<file path="src/rtl/axi_lite_reg_slave.sv">
// AXI4-Lite register slave: ID / SCRATCH / CTRL / STATUS bank behind independent
// write (AW/W/B) and read (AR/R) channel state machines. All outputs are registered.
module axi_lite_reg_slave #(
  parameter int unsigned ADDR_W     = 32,
  parameter logic [31:0] ID_VALUE   = 32'hDA7A_0001,
  parameter logic [31:0] CTRL_RESET = 32'h0000_0000
) (
  input  logic              clk,
  input  logic              rst,
  input  logic [ADDR_W-1:0] s_axi_awaddr,
  input  logic              s_axi_awvalid,
  output logic              s_axi_awready,
  input  logic [31:0]       s_axi_wdata,
  input  logic [3:0]        s_axi_wstrb,
  input  logic              s_axi_wvalid,
  output logic              s_axi_wready,
  output logic [1:0]        s_axi_bresp,
  output logic              s_axi_bvalid,
  input  logic              s_axi_bready,
  input  logic [ADDR_W-1:0] s_axi_araddr,
  input  logic              s_axi_arvalid,
  output logic              s_axi_arready,
  output logic [31:0]       s_axi_rdata,
  output logic [1:0]        s_axi_rresp,
  output logic              s_axi_rvalid,
  input  logic              s_axi_rready,
  output logic [31:0]       ctrl_o,
  input  logic [31:0]       status_i
);

  localparam logic [1:0] RESP_OKAY   = 2'b00;
  localparam logic [1:0] RESP_SLVERR = 2'b10;

  typedef enum logic {W_IDLE, W_RESP} w_state_t;
  typedef enum logic {R_IDLE, R_DATA} r_state_t;

  function automatic logic addr_oor(input logic [ADDR_W-1:0] a);
    return |a[ADDR_W-1:4];
  endfunction

  function automatic logic [31:0] merge_bytes(input logic [31:0] old_val,
                                              input logic [31:0] new_val,
                                              input logic [3:0]  strb);
    logic [31:0] r;
    r = old_val;
    for (int unsigned i = 0; i < 4; i++)
      if (strb[i]) r[8*i +: 8] = new_val[8*i +: 8];
    return r;
  endfunction

  // Byte-offset bits carry no meaning in a word-wide register bank.
  logic unused_addr_lsbs;
  assign unused_addr_lsbs = ^{s_axi_awaddr[1:0], s_axi_araddr[1:0]};

  // ---------------- write channel ----------------
  w_state_t    w_state_q, w_state_d;
  logic        aw_held_q, aw_held_d;
  logic [1:0]  aw_idx_q, aw_idx_d;
  logic        aw_oor_q, aw_oor_d;
  logic        w_held_q, w_held_d;
  logic [31:0] wdata_q, wdata_d;
  logic [3:0]  wstrb_q, wstrb_d;
  logic        awready_q, awready_d;
  logic        wready_q, wready_d;
  logic        bvalid_q, bvalid_d;
  logic [1:0]  bresp_q, bresp_d;
  logic [31:0] scratch_q, scratch_d;
  logic [31:0] ctrl_q, ctrl_d;

  logic        aw_hs, w_hs, aw_avail, w_avail;
  logic [1:0]  cmt_idx;
  logic        cmt_oor;
  logic [31:0] cmt_data;
  logic [3:0]  cmt_strb;

  assign aw_hs    = s_axi_awvalid && awready_q;
  assign w_hs     = s_axi_wvalid && wready_q;
  assign aw_avail = aw_held_q || aw_hs;
  assign w_avail  = w_held_q || w_hs;
  // Commit uses the live channel when its handshake is on this edge, else the latch.
  assign cmt_idx  = aw_hs ? s_axi_awaddr[3:2]      : aw_idx_q;
  assign cmt_oor  = aw_hs ? addr_oor(s_axi_awaddr) : aw_oor_q;
  assign cmt_data = w_hs  ? s_axi_wdata            : wdata_q;
  assign cmt_strb = w_hs  ? s_axi_wstrb            : wstrb_q;

  always_comb begin
    w_state_d = w_state_q;
    aw_held_d = aw_held_q;
    aw_idx_d  = aw_idx_q;
    aw_oor_d  = aw_oor_q;
    w_held_d  = w_held_q;
    wdata_d   = wdata_q;
    wstrb_d   = wstrb_q;
    awready_d = awready_q;
    wready_d  = wready_q;
    bvalid_d  = bvalid_q;
    bresp_d   = bresp_q;
    scratch_d = scratch_q;
    ctrl_d    = ctrl_q;
    unique case (w_state_q)
      W_IDLE: begin
        if (aw_hs) begin
          aw_held_d = 1'b1;
          aw_idx_d  = s_axi_awaddr[3:2];
          aw_oor_d  = addr_oor(s_axi_awaddr);
        end
        if (w_hs) begin
          w_held_d = 1'b1;
          wdata_d  = s_axi_wdata;
          wstrb_d  = s_axi_wstrb;
        end
        if (aw_avail && w_avail) begin
          if (!cmt_oor) begin
            unique case (cmt_idx)
              2'd1:    scratch_d = merge_bytes(scratch_q, cmt_data, cmt_strb);
              2'd2:    ctrl_d    = merge_bytes(ctrl_q, cmt_data, cmt_strb);
              default: ;
            endcase
          end
          aw_held_d = 1'b0;
          w_held_d  = 1'b0;
          awready_d = 1'b0;
          wready_d  = 1'b0;
          bvalid_d  = 1'b1;
          bresp_d   = cmt_oor ? RESP_SLVERR : RESP_OKAY;
          w_state_d = W_RESP;
        end else begin
          awready_d = !aw_avail;
          wready_d  = !w_avail;
        end
      end
      W_RESP: begin
        awready_d = 1'b0;
        wready_d  = 1'b0;
        if (s_axi_bready) begin
          bvalid_d  = 1'b0;
          awready_d = 1'b1;
          wready_d  = 1'b1;
          w_state_d = W_IDLE;
        end
      end
      default: w_state_d = W_IDLE;
    endcase
  end

  always_ff @(posedge clk or posedge rst) begin
    if (rst) begin
      w_state_q <= W_IDLE;
      aw_held_q <= 1'b0;
      aw_idx_q  <= '0;
      aw_oor_q  <= 1'b0;
      w_held_q  <= 1'b0;
      wdata_q   <= '0;
      wstrb_q   <= '0;
      awready_q <= 1'b0;
      wready_q  <= 1'b0;
      bvalid_q  <= 1'b0;
      bresp_q   <= '0;
      scratch_q <= '0;
      ctrl_q    <= CTRL_RESET;
    end else begin
      w_state_q <= w_state_d;
      aw_held_q <= aw_held_d;
      aw_idx_q  <= aw_idx_d;
      aw_oor_q  <= aw_oor_d;
      w_held_q  <= w_held_d;
      wdata_q   <= wdata_d;
      wstrb_q   <= wstrb_d;
      awready_q <= awready_d;
      wready_q  <= wready_d;
      bvalid_q  <= bvalid_d;
      bresp_q   <= bresp_d;
      scratch_q <= scratch_d;
      ctrl_q    <= ctrl_d;
    end
  end

  // ---------------- read channel ----------------
  r_state_t    r_state_q, r_state_d;
  logic        arready_q, arready_d;
  logic        rvalid_q, rvalid_d;
  logic [31:0] rdata_q, rdata_d;
  logic [1:0]  rresp_q, rresp_d;
  logic        ar_hs;

  assign ar_hs = s_axi_arvalid && arready_q;

  // Read data comes from the pre-edge register values, so a same-edge write is not visible.
  always_comb begin
    r_state_d = r_state_q;
    arready_d = arready_q;
    rvalid_d  = rvalid_q;
    rdata_d   = rdata_q;
    rresp_d   = rresp_q;
    unique case (r_state_q)
      R_IDLE: begin
        arready_d = 1'b1;
        if (ar_hs) begin
          arready_d = 1'b0;
          rvalid_d  = 1'b1;
          r_state_d = R_DATA;
          if (addr_oor(s_axi_araddr)) begin
            rdata_d = '0;
            rresp_d = RESP_SLVERR;
          end else begin
            rresp_d = RESP_OKAY;
            unique case (s_axi_araddr[3:2])
              2'd0:    rdata_d = ID_VALUE;
              2'd1:    rdata_d = scratch_q;
              2'd2:    rdata_d = ctrl_q;
              default: rdata_d = status_i;
            endcase
          end
        end
      end
      R_DATA: begin
        arready_d = 1'b0;
        if (s_axi_rready) begin
          rvalid_d  = 1'b0;
          arready_d = 1'b1;
          r_state_d = R_IDLE;
        end
      end
      default: r_state_d = R_IDLE;
    endcase
  end

  always_ff @(posedge clk or posedge rst) begin
    if (rst) begin
      r_state_q <= R_IDLE;
      arready_q <= 1'b0;
      rvalid_q  <= 1'b0;
      rdata_q   <= '0;
      rresp_q   <= '0;
    end else begin
      r_state_q <= r_state_d;
      arready_q <= arready_d;
      rvalid_q  <= rvalid_d;
      rdata_q   <= rdata_d;
      rresp_q   <= rresp_d;
    end
  end

  assign s_axi_awready = awready_q;
  assign s_axi_wready  = wready_q;
  assign s_axi_bvalid  = bvalid_q;
  assign s_axi_bresp   = bresp_q;
  assign s_axi_arready = arready_q;
  assign s_axi_rvalid  = rvalid_q;
  assign s_axi_rdata   = rdata_q;
  assign s_axi_rresp   = rresp_q;
  assign ctrl_o        = ctrl_q;

endmodule

</file>
<file path="config.mk">
export PLATFORM = asap7
export DESIGN_NAME = axi_lite_reg_slave
export DESIGN_NICKNAME = d
export VERILOG_FILES = /design/src/rtl/axi_lite_reg_slave.sv
export SDC_FILE = /design/constraint.sdc
export NUM_CORES = 1
export LEC_CHECK = 0
export ABC_AREA = 1
export BUFFER_PORTS_ARGS = -buffer_cell BUFx3_ASAP7_75t_R
export CAP_MARGIN = 20
export CORE_MARGIN = 1
export CORE_UTILIZATION = 56
export CORNER = WC
export DETAILED_ROUTE_END_ITERATION = 8
export GPL_TIMING_DRIVEN = 0
export PLACE_DENSITY = 0.94
export SYNTH_ARGS = -nofsm -noshare
export SYNTH_HDL_FRONTEND = slang
export SYNTH_SLANG_ARGS = --single-unit
</file>
<file path="constraint.sdc">
# times in ps, capacitances in fF
create_clock -name clk -period 920 [get_ports clk]
set_input_delay 92 -clock clk [delete_from_list [all_inputs] [get_ports clk]]
set_output_delay 92 -clock clk [all_outputs]
set_load 5 [all_outputs]
</file>
==> After elaboration in Yosys (flattened, before gate mapping) <==
Cells that the tools add are included.
{ "totals": {"register_bits": 148} }
{ "op_classes": {"n_eq_ne": 8, "mux": 32, "n_bitwise": 3, "reduce_logical": 27} }
{ "ops": {"columns": ["cell", "count"], "rows": [
  ["case mux 32 bit (3 select lines)", 1],
  ["two-way mux 32 bit", 2],
  ["OR reduction 28 bit", 2],
  ["AND reduction 5 bit", 8],
  ["two-way mux 1 bit", 18],
  ["case mux 1 bit (2 select lines)", 7],
  ["AND reduction 2 bit", 6],
  ["!= test 2 bit (second input constant)", 4],
  ["two-way mux 2 bit", 3],
  ["equality test 2 x 1 -> 1 bit (second input constant)", 2],
  ["equality test 2 bit (second input constant)", 2],
  ["logical AND 1 bit", 4],
  ["two-way mux 4 bit", 1],
  ["nonzero test 2 bit", 2],
  ["NOT 1 bit", 3],
  ["logical NOT 1 bit", 2],
  ["logical NOT 2 bit", 1],
  ["logical OR 1 bit", 2]
]} }

==> Depth between registers and ports, before layout <==
Gate-level depths: netlist (run 1).
{ "logic_depth": {"ltp_word": 5, "depth_mapped": 9, "ltp_nobuf": 8} }

==> Least setup slack after synthesis (run 1) <==
OpenSTA, ideal clock, no wires.
{ "synth_timing": {"path_type": "reg2reg", "start": "register wready_q (netlist: s_axi_wready)", "end": "register ctrl_q[1] (netlist: ctrl_o[1])", "setup_ps": 41.1, "t_arrival_ps": 425.1, "setup_slack_ps": 453.8, "stages_incl_launch_ff": 10, "n_path_buf": 1, "cell_sequence": "DFFASRHQNx1 -> INVx3 -> NAND2x2 -> NAND2x2 -> NAND3x2 -> NOR2x2 -> OAI21x1 -> BUFx12f -> OAI21x1 -> OAI21x1"} }
{ "synth_between": {"elab_chain_cells": 4, "word_cells_on_any_way": 6} }
{ "synth_lines": {"columns": ["element", "line", "text"], "rows": [
  ["start: declaration", "64", "logic wready_q, wready_d;"],
  ["start signal: assignment", "170", "wready_q <= wready_d;"],
  ["logical AND 1 bit *", "77", "assign w_hs = s_axi_wvalid && wready_q;"],
  ["logical OR 1 bit", "79", "assign w_avail = w_held_q || w_hs;"],
  ["logical AND 1 bit", "112", "if (aw_avail && w_avail) begin"],
  ["AND reduction 5 bit (no source line)", null, null],
  ["end signal: assignment", "174", "ctrl_q <= ctrl_d;"],
  ["end: declaration", "68", "logic [31:0] ctrl_q, ctrl_d;"]
]} }
Mark *: on every way between the ends. The rest lies on a longest branch, timed or not.
A chain may end at the register's enable or synchronous reset.

==> Final worst setup path (run 1) <==
Same ends and word-level chain as after synthesis.

==> out/qor.yml, run 1 <==
ir_drop_v: 0.00154
finalClockSkew_ps: 9.64
synthArstFlopShare: 1.00
wl_per_cell_um: 2.16
setup_viol: 0
cts_tree: "built"
htreeDepth: 4
cts_buffers: 17
root_buffer: "BUFx4"
synth_seq_cells: 146
timing.rr.start: "s_axi_wready"
yosys-top-cells-count: "146 x DFFASRHQNx1, 140 x INVx1, 139 x OAI21x1"
wl_mm: 2.87
crit_end: "ctrl_o[1]"
fillers: 932
groute.usage.overall: 0.128
status: "completed"
r2r-end: "ctrl_o[1]"
rows: 53
n_antenna_cell: 0
core_um2: 208
cpMaxStageDelayCell: "DFFASRHQNx1"
final_layout_size_suffix_gt1_frac: 0.321
finalCritPeriodShare: 0.549
path_max_fanout: 10
fin_crit_ps: 506
gp_congestion: 0.559
grt_max_degree: 37
worst_pin_slew_ps: 178
cp_num_cells: 9
drt-m2-wl_um: 888
hold_violations: 0
pre_cts_ws_ps: 414
vias: 9225
start_kind: "flip-flop"
finalWorstSetupSlack_ps: 414
crit_top_cell: "OAI21x1"
avgSynthCellArea_um2: 0.144
cap_violations: 0
area_growth_pct: 29.1
ys_seq_area_frac: 0.464
die_h_um: 16.6
synth_area_um2: 119
critical_path.cell_chain: "INVx3, NAND2x2, NAND2x2, NAND3x2, NOR2x2, OAI21x1, BUFx12f, OAI21x1, OAI21x1"
synthTopCellsByArea: "DFFASRHQNx1 46%, OAI21x1 14%, INVx1 5.1%"
hold_class: "in2reg"
r2r_slack_ps: 414
drc: 0
dp_hpwl_mm: 2.29
ant_nets: 0
leakage_nw: 1800
port_buffers: 205
route.m4.wl_um: 371
m3WireLength_mm: 1.47
yosys_warnings: 1
powerDensity_nw_per_um2: 3150
die_w_um: 16.6
yosysMostFrequentCell: "DFFASRHQNx1"
fin_setup_tns_ps: 0
ios: 212
cts.sinks: 146
path_buf_inv: 2
rsz0062_at_grt: "false"
slew_violations: 0
avgViaCountPerCell: 6.94
critPathLaunch: "s_axi_wready"
clk_pin_slew_ps: 23
clk_latency_ps: 127
cp.required_ps: 1007
grt_pass1_vias: 8591
slew_headroom: 0.442
die-area_um2: 275
critPathMaxStageDelay_ps: 94
crit_type: "reg2reg"
synth_top_area_cell: "DFFASRHQNx1"
cts_buffer_depth: 2
crit_arrival_ps: 593
synth_ff_type: "DFFASRHQNx1"
initial_core_util: 0.574
drt_pass1_iterations: 4
grt_pass1_wl_mm: 4.52
synth_top_area_frac: 0.464
overflow: 0
critical_path.top_delay_family: "simple AND/OR/NAND/NOR gates"
placed_cell_area_um2: 148
stdcell_area_um2: 154
fmax_mhz: 1980
ys_types: 28
finalNetCount: 1351
worstSetupEndpointType: "flip-flop"
drtIter0Drc: 170
power_mw: 0.485
synth_cells: 828
reg2reg_depth: 9
post_cts_resized: 0
## placed cells by master, fill, tap and decap left out, types with 32 or more instances in the layout
cell and n:
OAI21x1 139, NOR2x1 62, AND2x2 41, TIEHIx1 146
OR3x1 42, OAI22x1 32, BUFx2 58, BUFx3 205
AOI21x1 36, DFFASRHQNx1 146, AO21x1 39, INVx1 139
## cell type report
type	instances	area [um2]	share of cell area
Timing Repair Buffer	219	19.9	0.129
Tap cell	106	3.09	0.0201
Inverter	145	6.49	0.0421
Clock buffer	28	5.15	0.0334
Multi-Input combinational cell	485	53.0	0.344
Buffer	50	4.40	0.0286
Sequential cell	146	55.3	0.360
Tie cell	148	6.47	0.0420
Clock inverter	2	0.146	0.000947
## power by group
group	switching (mW)	leakage (nW)	total, mW	internal [mW]
clock	0.0529	105	0.142	0.0892
combinational	0.126	1390	0.194	0.0664
sequential	0.0120	306	0.149	0.137
total	0.191	1800	0.485	0.293
## what timing repair did
item,CTS,global route
endpoints found under the hold margin,38,4
setup buffers,0,0
endpoints found under the setup margin,0,0
hold buffers,7,3
## per-layer routing
metal	GRT usage	share of wire
M5	0.0459	0.046
M3	0.268	0.51
M6	0	0
M4	0.0376	0.13
M2	0.278	0.31
M7	0	0
## state kept, by name, indices dropped and copies added (netlist names), 2 cells and up
signal,flops
ctrl_o,32
wdata_q,32
wstrb_q,4
scratch_q,32
s_axi_rdata,32
aw_idx_q,2
## worst min-delay path by stage
stage / cells past startpoint / start / slack, ps / to
after floorplan: 1 / aw_oor_q / 79 / aw_oor_q
after global placement: 1 / aw_oor_q / 82 / aw_oor_q
after detailed placement: 1 / aw_oor_q / 83 / aw_oor_q
after CTS: 3 / status_i[17] / 3 / s_axi_rdata[17]
after global routing: 3 / s_axi_wstrb[0] / 0.4 / wstrb_q[0]
final: 3 / s_axi_bready / 5 / w_state_q
## per-stage QoR
stage | utilization | hold WS (ps) | instances
after floorplan | - | 78.9 | 974
after global routing | 0.741 | 0.433 | 1329
final | 0.741 | 4.81 | 1329
after CTS | 0.740 | 2.56 | 1326
after global placement | 0.706 | 82.0 | 1285
after detailed placement | 0.712 | 82.6 | 1289
## worst register-to-register path, stage delays in order, from the launching register on
cell         delay (ps)
DFFASRHQNx1          94
INVx3                21
NAND2x2              50
NAND2x2              37
NAND3x2              68
NOR2x2               49
OAI21x1              52
BUFx12f              58
OAI21x1              23
OAI21x1              17
## cells by family after synthesis
| family | share of synthesized area |
|---|---|
| other cells | 0.000734 |
| buf+inv | 0.0910 |
| flops | 0.464 |
| simple gates | 0.149 |
| compound gates | 0.295 |
Note: power is estimated with default switching activity, not from simulation.
==> inputs of run 2 (changes only) <==
--- a/config.mk
+++ b/config.mk
@@ -9,11 +9,11 @@
 export BUFFER_PORTS_ARGS = -buffer_cell BUFx3_ASAP7_75t_R
 export CAP_MARGIN = 20
 export CORE_MARGIN = 1
-export CORE_UTILIZATION = 56
+export CORE_UTILIZATION = 50
 export CORNER = WC
 export DETAILED_ROUTE_END_ITERATION = 8
 export GPL_TIMING_DRIVEN = 0
-export PLACE_DENSITY = 0.94
+export PLACE_DENSITY = 0.89
 export SYNTH_ARGS = -nofsm -noshare
 export SYNTH_HDL_FRONTEND = slang
 export SYNTH_SLANG_ARGS = --single-unit
==> constraint.sdc (replaced) <==
# times in ps, capacitances in fF
create_clock -name clk -period 410 [get_ports clk]
set_input_delay 41 -clock clk [delete_from_list [all_inputs] [get_ports clk]]
set_output_delay 41 -clock clk [all_outputs]
set_load 5 [all_outputs]
==> out/qor.yml, run 2 (synthesized netlist as in run 1, its figures left out) <==
status: "finished with violations"
violations: "negative setup slack"
wl_per_cell_um: 2.14  # -0.84%
n_antenna_cell: 0  # unchanged
crit_type: "reg2reg"
swShare: 0.389  # -0.00474
min_path_cells: 5  # +2
die-area_um2: 304  # +11%
critical_path.cell_chain: "INVx3, NAND2x2, NOR2x1, NAND2x1, NOR2x2, OAI21x1, BUFx12, OAI21x1, OAI21x1"
overflow: 0  # unchanged
dp_hpwl_mm: 2.27  # -0.79%
clkPwrFrac: 0.276  # -0.017
placed_cell_area_um2: 148  # +0.37%
cp.required_ps: 499  # -508 ps
cts.sinks: 146  # unchanged
r2r-end: "ctrl_o[1]"
path_buf_inv: 2  # unchanged
power_mw: 1.18  # +140%
switchingPower_mw: 0.458  # +140%
root_buffer: "BUFx4"
pre_cts_ws_ps: -89.1  # -503 ps
final_cell_mix: "213 x BUFx3, 159 x BUFx2, 146 x DFFASRHQNx1, 146 x TIEHIx1, 139 x OAI21x1"
drtIter0Drc: 276  # +62%
gp_congestion: 0.562  # +0.55%
grt_pass1_wl_mm: 4.87  # +7.7%
grt_max_degree: 57  # +54%
ant_nets: 0  # unchanged
p_int_mw: 0.718  # +150%
wl_mm: 3.14  # +9.4%
finalCritPeriodShare: 1.03  # +0.481
crit_top_cell: "OAI21x1"
crit_arrival_ps: 511  # -81 ps
slew_headroom: 0.647  # +0.204
final_layout_size_suffix_gt1_frac: 0.397  # +0.0761
port_buffers: 205  # unchanged
finalWorstSetupSlack_ps: -12.6  # -427 ps
start_kind: "flip-flop"
hold_violations: 0  # unchanged
drt_pass1_iterations: 3  # -1
area_growth_pct: 40.2
reg2reg_depth: 9  # unchanged
hp-start: "status_i[1]"
p_comb_frac: 0.440  # +0.041
initial_core_util: 0.512  # -0.0612
leakage_nw: 2020  # +12%
ir_drop_v: 0.00427  # +180%
power_frac_seq: 0.284  # -0.024
path_max_fanout: 10  # unchanged
powerDensity_nw_per_um2: 7050  # +120%
route.m4.wl_um: 418  # +13%
min_to: "s_axi_rdata[1]"
grt_pass1_vias: 9552  # +11%
cts_buffers: 17  # unchanged
fmax_mhz: 2370  # +20%
rows: 56  # +5.7%
final_common_cell: "BUFx3"
groute.usage.overall: 0.126  # -0.00204
stdcell_area_um2: 167  # +8.6%
critical_path.top_delay_family: "simple AND/OR/NAND/NOR gates"
setup_viol: 51  # +51
dp.cells: 1294  # +0.39%
m3WireLength_mm: 1.63  # +10%
worstSetupEndpointType: "flip-flop"
drt-m2-wl_um: 935  # +5.3%
drc: 0  # unchanged
vias: 9984  # +8.2%
r2r_slack_ps: -13  # -427 ps
die_h_um: 17.4  # +5.1%
ios: 212  # unchanged
htreeDepth: 4  # unchanged
clk_pin_slew_ps: 24  # about the same
core_um2: 233  # +12%
worst_pin_slew_ps: 113  # -65.4 ps
finalClockSkew_ps: 8.33  # -1.31 ps
cts_buffer_depth: 2  # unchanged
slew_violations: 0  # unchanged
clk_latency_ps: 127  # about the same
final_cells: 1466  # +10%
fin_crit_ps: 423  # -82.9 ps
hold_class: "in2reg"
rsz0062_at_grt: "true"
timing.rr.start: "s_axi_awready"
avgViaCountPerCell: 6.81  # -1.9%
cts_tree: "built"
critPathLaunch: "s_axi_awready"
critPathMaxStageDelay_ps: 93  # about the same
cpMaxStageDelayCell: "DFFASRHQNx1"
cap_violations: 0  # unchanged
die_w_um: 17.4  # +5.1%
finalNetCount: 1483  # +9.8%
## run 2: power groups by stage
stage	logic, mW	clock network (mW)	registers, mW
after global placement	0.420	0	0.338
after global routing	0.538	0.336	0.337
after CTS	0.490	0.325	0.334
after detailed placement	0.430	0	0.339
after floorplan	0.341	0	0.335
final	0.519	0.325	0.334
## run 2: final cells by class
class / count / area, um2
clock buffers: 28 / 5.23
plain buffers: 50 / 5.53
clock inverters: 1 / 0.0875
repair buffers: 351 / 30.3
fillers: 982 / 65.5
multi-input cells: 485 / 54.4
flip-flops and latches: 146 / 55.3
inverters: 145 / 6.59
tie cells: 148 / 6.47
well taps: 112 / 3.27
## run 2: routing by layer
metal | global-route usage | vias up | part of all wire
M4 | 0.0371 | 164 | 0.13
M3 | 0.269 | 839 | 0.52
M1 | - | 3609 | -
M6 | 0 | 0 | 0
M5 | 0.0435 | 4 | 0.049
M7 | 0 | - | 0
M2 | 0.269 | 5368 | 0.30
## run 2: timing repair
item	in CTS	in global routing
hold endpoints to repair	197	8
pin swaps	19	16
hold buffers	112	8
endpoints found under the setup margin	94	108
gates cloned	1	1
setup buffers	15	6
gates resized for setup	47	14
## run 2: per-stage QoR
step	setup TNS, ps	utilization	hold WS, ps
floorplan	-2775	-	33.5
global placement	-16511	0.633	61.3
detailed placement	-4943	0.638	61.5
CTS	-163	0.711	0.202
global route	-1090	0.718	-0.182
finish	-300	0.718	1.63
## run 2: how the worst max path moves through the flow
stage	endpoint	slack, ps	cells after the start
floorplan	ctrl_o[1]	-56	9
global placement	wdata_q[10]	-92	2
detailed placement	ctrl_o[2]	-89	9
CTS	ctrl_o[2]	-9	9
global route	ctrl_o[2]	-26	9
finish	ctrl_o[1]	-13	9
## run 2: tightest hold or removal path, cell delays in order
cell and delay (ps):
BUFx2 23, BUFx3 25, INVx1 10, OA211x2 37
OAI22x1 13
==> inputs of run 3 (changes only) <==
==> config.mk (replaced) <==
export PLATFORM = asap7
export DESIGN_NAME = axi_lite_reg_slave
export DESIGN_NICKNAME = d
export VERILOG_FILES = /design/src/rtl/axi_lite_reg_slave.sv
export SDC_FILE = /design/constraint.sdc
export NUM_CORES = 1
export LEC_CHECK = 0
export ABC_AREA = 1
export CAP_MARGIN = 15
export CORE_MARGIN = 1
export CORE_UTILIZATION = 58
export CORNER = WC
export DETAILED_ROUTE_END_ITERATION = 8
export DONT_BUFFER_PORTS = 1
export GPL_TIMING_DRIVEN = 0
export PLACE_DENSITY = 0.9
export SYNTH_ARGS = -nofsm -noshare
export SYNTH_HDL_FRONTEND = slang
export SYNTH_SLANG_ARGS = --single-unit
==> out/qor.yml, run 3 (synthesized netlist as in run 1, its figures left out) <==
status: "finished with violations"
placed_cell_area_um2: 130  # -12%
final_cell_mix: "245 x BUFx2, 146 x DFFASRHQNx1, 146 x TIEHIx1, 139 x OAI21x1, 136 x INVx1"
cp.required_ps: 497  # -2 ps
groute.usage.overall: 0.142  # +0.0158
reg2reg_depth: 9  # unchanged
ant_nets: 0  # unchanged
pre_cts_ws_ps: -103  # -14.0 ps
path_max_fanout: 6  # -4
area_growth_pct: 30.1
fin_crit_ps: 451  # +28.4 ps
clk_pin_slew_ps: 25  # +2 ps
final_layout_size_suffix_gt1_frac: 0.341  # -0.0560
root_buffer: "BUFx4"
grt_pass1_wl_mm: 4.79  # -1.6%
worstSetupEndpointType: "flip-flop"
timing.rr.start: "s_axi_awready"
port_buffers: 0  # -100%
leakage_nw: 1690  # -16%
crit_top_cell: "OAI21x1"
drt-m2-wl_um: 887  # -5.1%
gp_congestion: 0.596  # +6.0%
cap_violations: 0  # unchanged
final_cells: 1340  # -8.6%
vias: 9675  # -3.1%
hp-start: "status_i[3]"
start_kind: "flip-flop"
clk_latency_ps: 126  # about the same
avgViaCountPerCell: 7.22  # +6.0%
hold_violations: 0  # unchanged
die_w_um: 16.3  # -6.3%
critPathMaxStageDelay_ps: 94  # about the same
critPathLaunch: "s_axi_awready"
finalWorstSetupSlack_ps: -41.0  # -28.4 ps
slew_headroom: 0.325  # -0.322
wl_mm: 3.13  # -0.35%
finalNetCount: 1362  # -8.2%
rows: 52  # -7.1%
min_path_cells: 5  # unchanged
powerDensity_nw_per_um2: 7430  # +5.4%
worst_pin_slew_ps: 216  # +103 ps
wl_per_cell_um: 2.33  # +9.0%
cts_tree: "built"
dp_hpwl_mm: 2.11  # -7.4%
stdcell_area_um2: 155  # -7.2%
hold_class: "in2reg"
fmax_mhz: 2220  # -6.3%
grt_max_degree: 49  # -14%
cts.sinks: 146  # unchanged
die_h_um: 16.3  # -6.3%
drtIter0Drc: 225  # -18%
overflow: 0  # unchanged
violations: "negative setup slack"
cts_buffers: 17  # unchanged
rsz0062_at_grt: "true"
m3WireLength_mm: 1.60  # -1.7%
dp.cells: 1081  # -16%
initial_core_util: 0.594  # +0.0811
die-area_um2: 267  # -12%
fillers: 774  # -21%
finalCritPeriodShare: 1.10  # +0.0692
core_um2: 201  # -14%
setup_viol: 64  # +25%
n_antenna_cell: 0  # unchanged
ir_drop_v: 0.00350  # -18%
cts_buffer_depth: 2  # unchanged
htreeDepth: 4  # unchanged
route.m4.wl_um: 461  # +10%
drt_pass1_iterations: 4  # +1
crit_type: "reg2reg"
finalClockSkew_ps: 8.97  # +0.639 ps
drc: 0  # unchanged
slew_violations: 0  # unchanged
ios: 212  # unchanged
cpMaxStageDelayCell: "DFFASRHQNx1"
final_common_cell: "BUFx2"
grt_pass1_vias: 9207  # -3.6%
critical_path.cell_chain: "INVx3, NAND2x2, NOR2x1, NAND2x1, NOR2x2, OAI21x1, BUFx6f, OAI21x1, OAI21x1"
crit_arrival_ps: 538  # +26 ps
## run 3: per-stage QoR
step / TNS, ps / power, mW / util / hold WS, ps
4_1_cts: -1484 / 1.13 / 0.767 / 0.0732
5_1_grt: -2278 / 1.18 / 0.772 / 0.401
3_5_place_dp: -6823 / 0.731 / 0.648 / 33.1
6_report: -1667 / 1.15 / 0.772 / 2.96
3_3_place_gp: -14364 / 0.721 / 0.642 / 33.9
2_1_floorplan: -2775 / 0.676 / - / 33.5
## run 3: repair_timing
action                     4_1_cts  5_1_grt
setup endpoints to repair      127      121
hold buffers                   203        3
pin swaps                       20       18
hold endpoints to repair       247        3
setup buffers                   15        3
gates resized for setup         50       20
cloned                           1        3
## run 3: layer usage
layer,global-route usage,up-vias,part of all wire
M4,0.0458,176,0.15
M5,0.0518,2,0.057
M1,-,3370,-
M2,0.296,5206,0.28
M7,0,-,0
M3,0.301,921,0.51
M6,0,0,0
## run 3: report_power, final
group | switching (mW) | internal (mW) | leakage (nW) | total, mW
Clock | 0.135 | 0.184 | 104 | 0.319
Combinational | 0.308 | 0.189 | 1280 | 0.499
Sequential | 0.0267 | 0.307 | 306 | 0.334
## run 3: final timing paths
kind	end	slack, ps
min	s_axi_rdata[3]	3
min reg2reg	s_axi_rdata[11]	81
max reg2reg	ctrl_o[28]	-41
min in group asynchronous	s_axi_rdata[27]	28
max in group asynchronous	wdata_q[30]	184
max	ctrl_o[28]	-41
## run 3: cell type report
| type | count | area, um2 | share of cell area |
|---|---|---|---|
| repair buffers | 231 | 18.4 | 0.119 |
| tie cells | 148 | 6.47 | 0.0417 |
| multi-input cells | 485 | 54.5 | 0.351 |
| flip-flops and latches | 146 | 55.3 | 0.357 |
| clock inverters | 9 | 0.816 | 0.00526 |
| plain buffers | 49 | 5.55 | 0.0358 |
| well taps | 104 | 3.03 | 0.0196 |
| clock buffers | 23 | 4.43 | 0.0286 |
| inverters | 145 | 6.59 | 0.0425 |
## run 3: critical path, delay by kind of cell, from the launching register on
kind                   cells  cell delay [ps]
buffers and inverters      2               78
and+or+nand+nor            4              142
DFF                        1               94
AOI/OAI and AO/OA          3               92
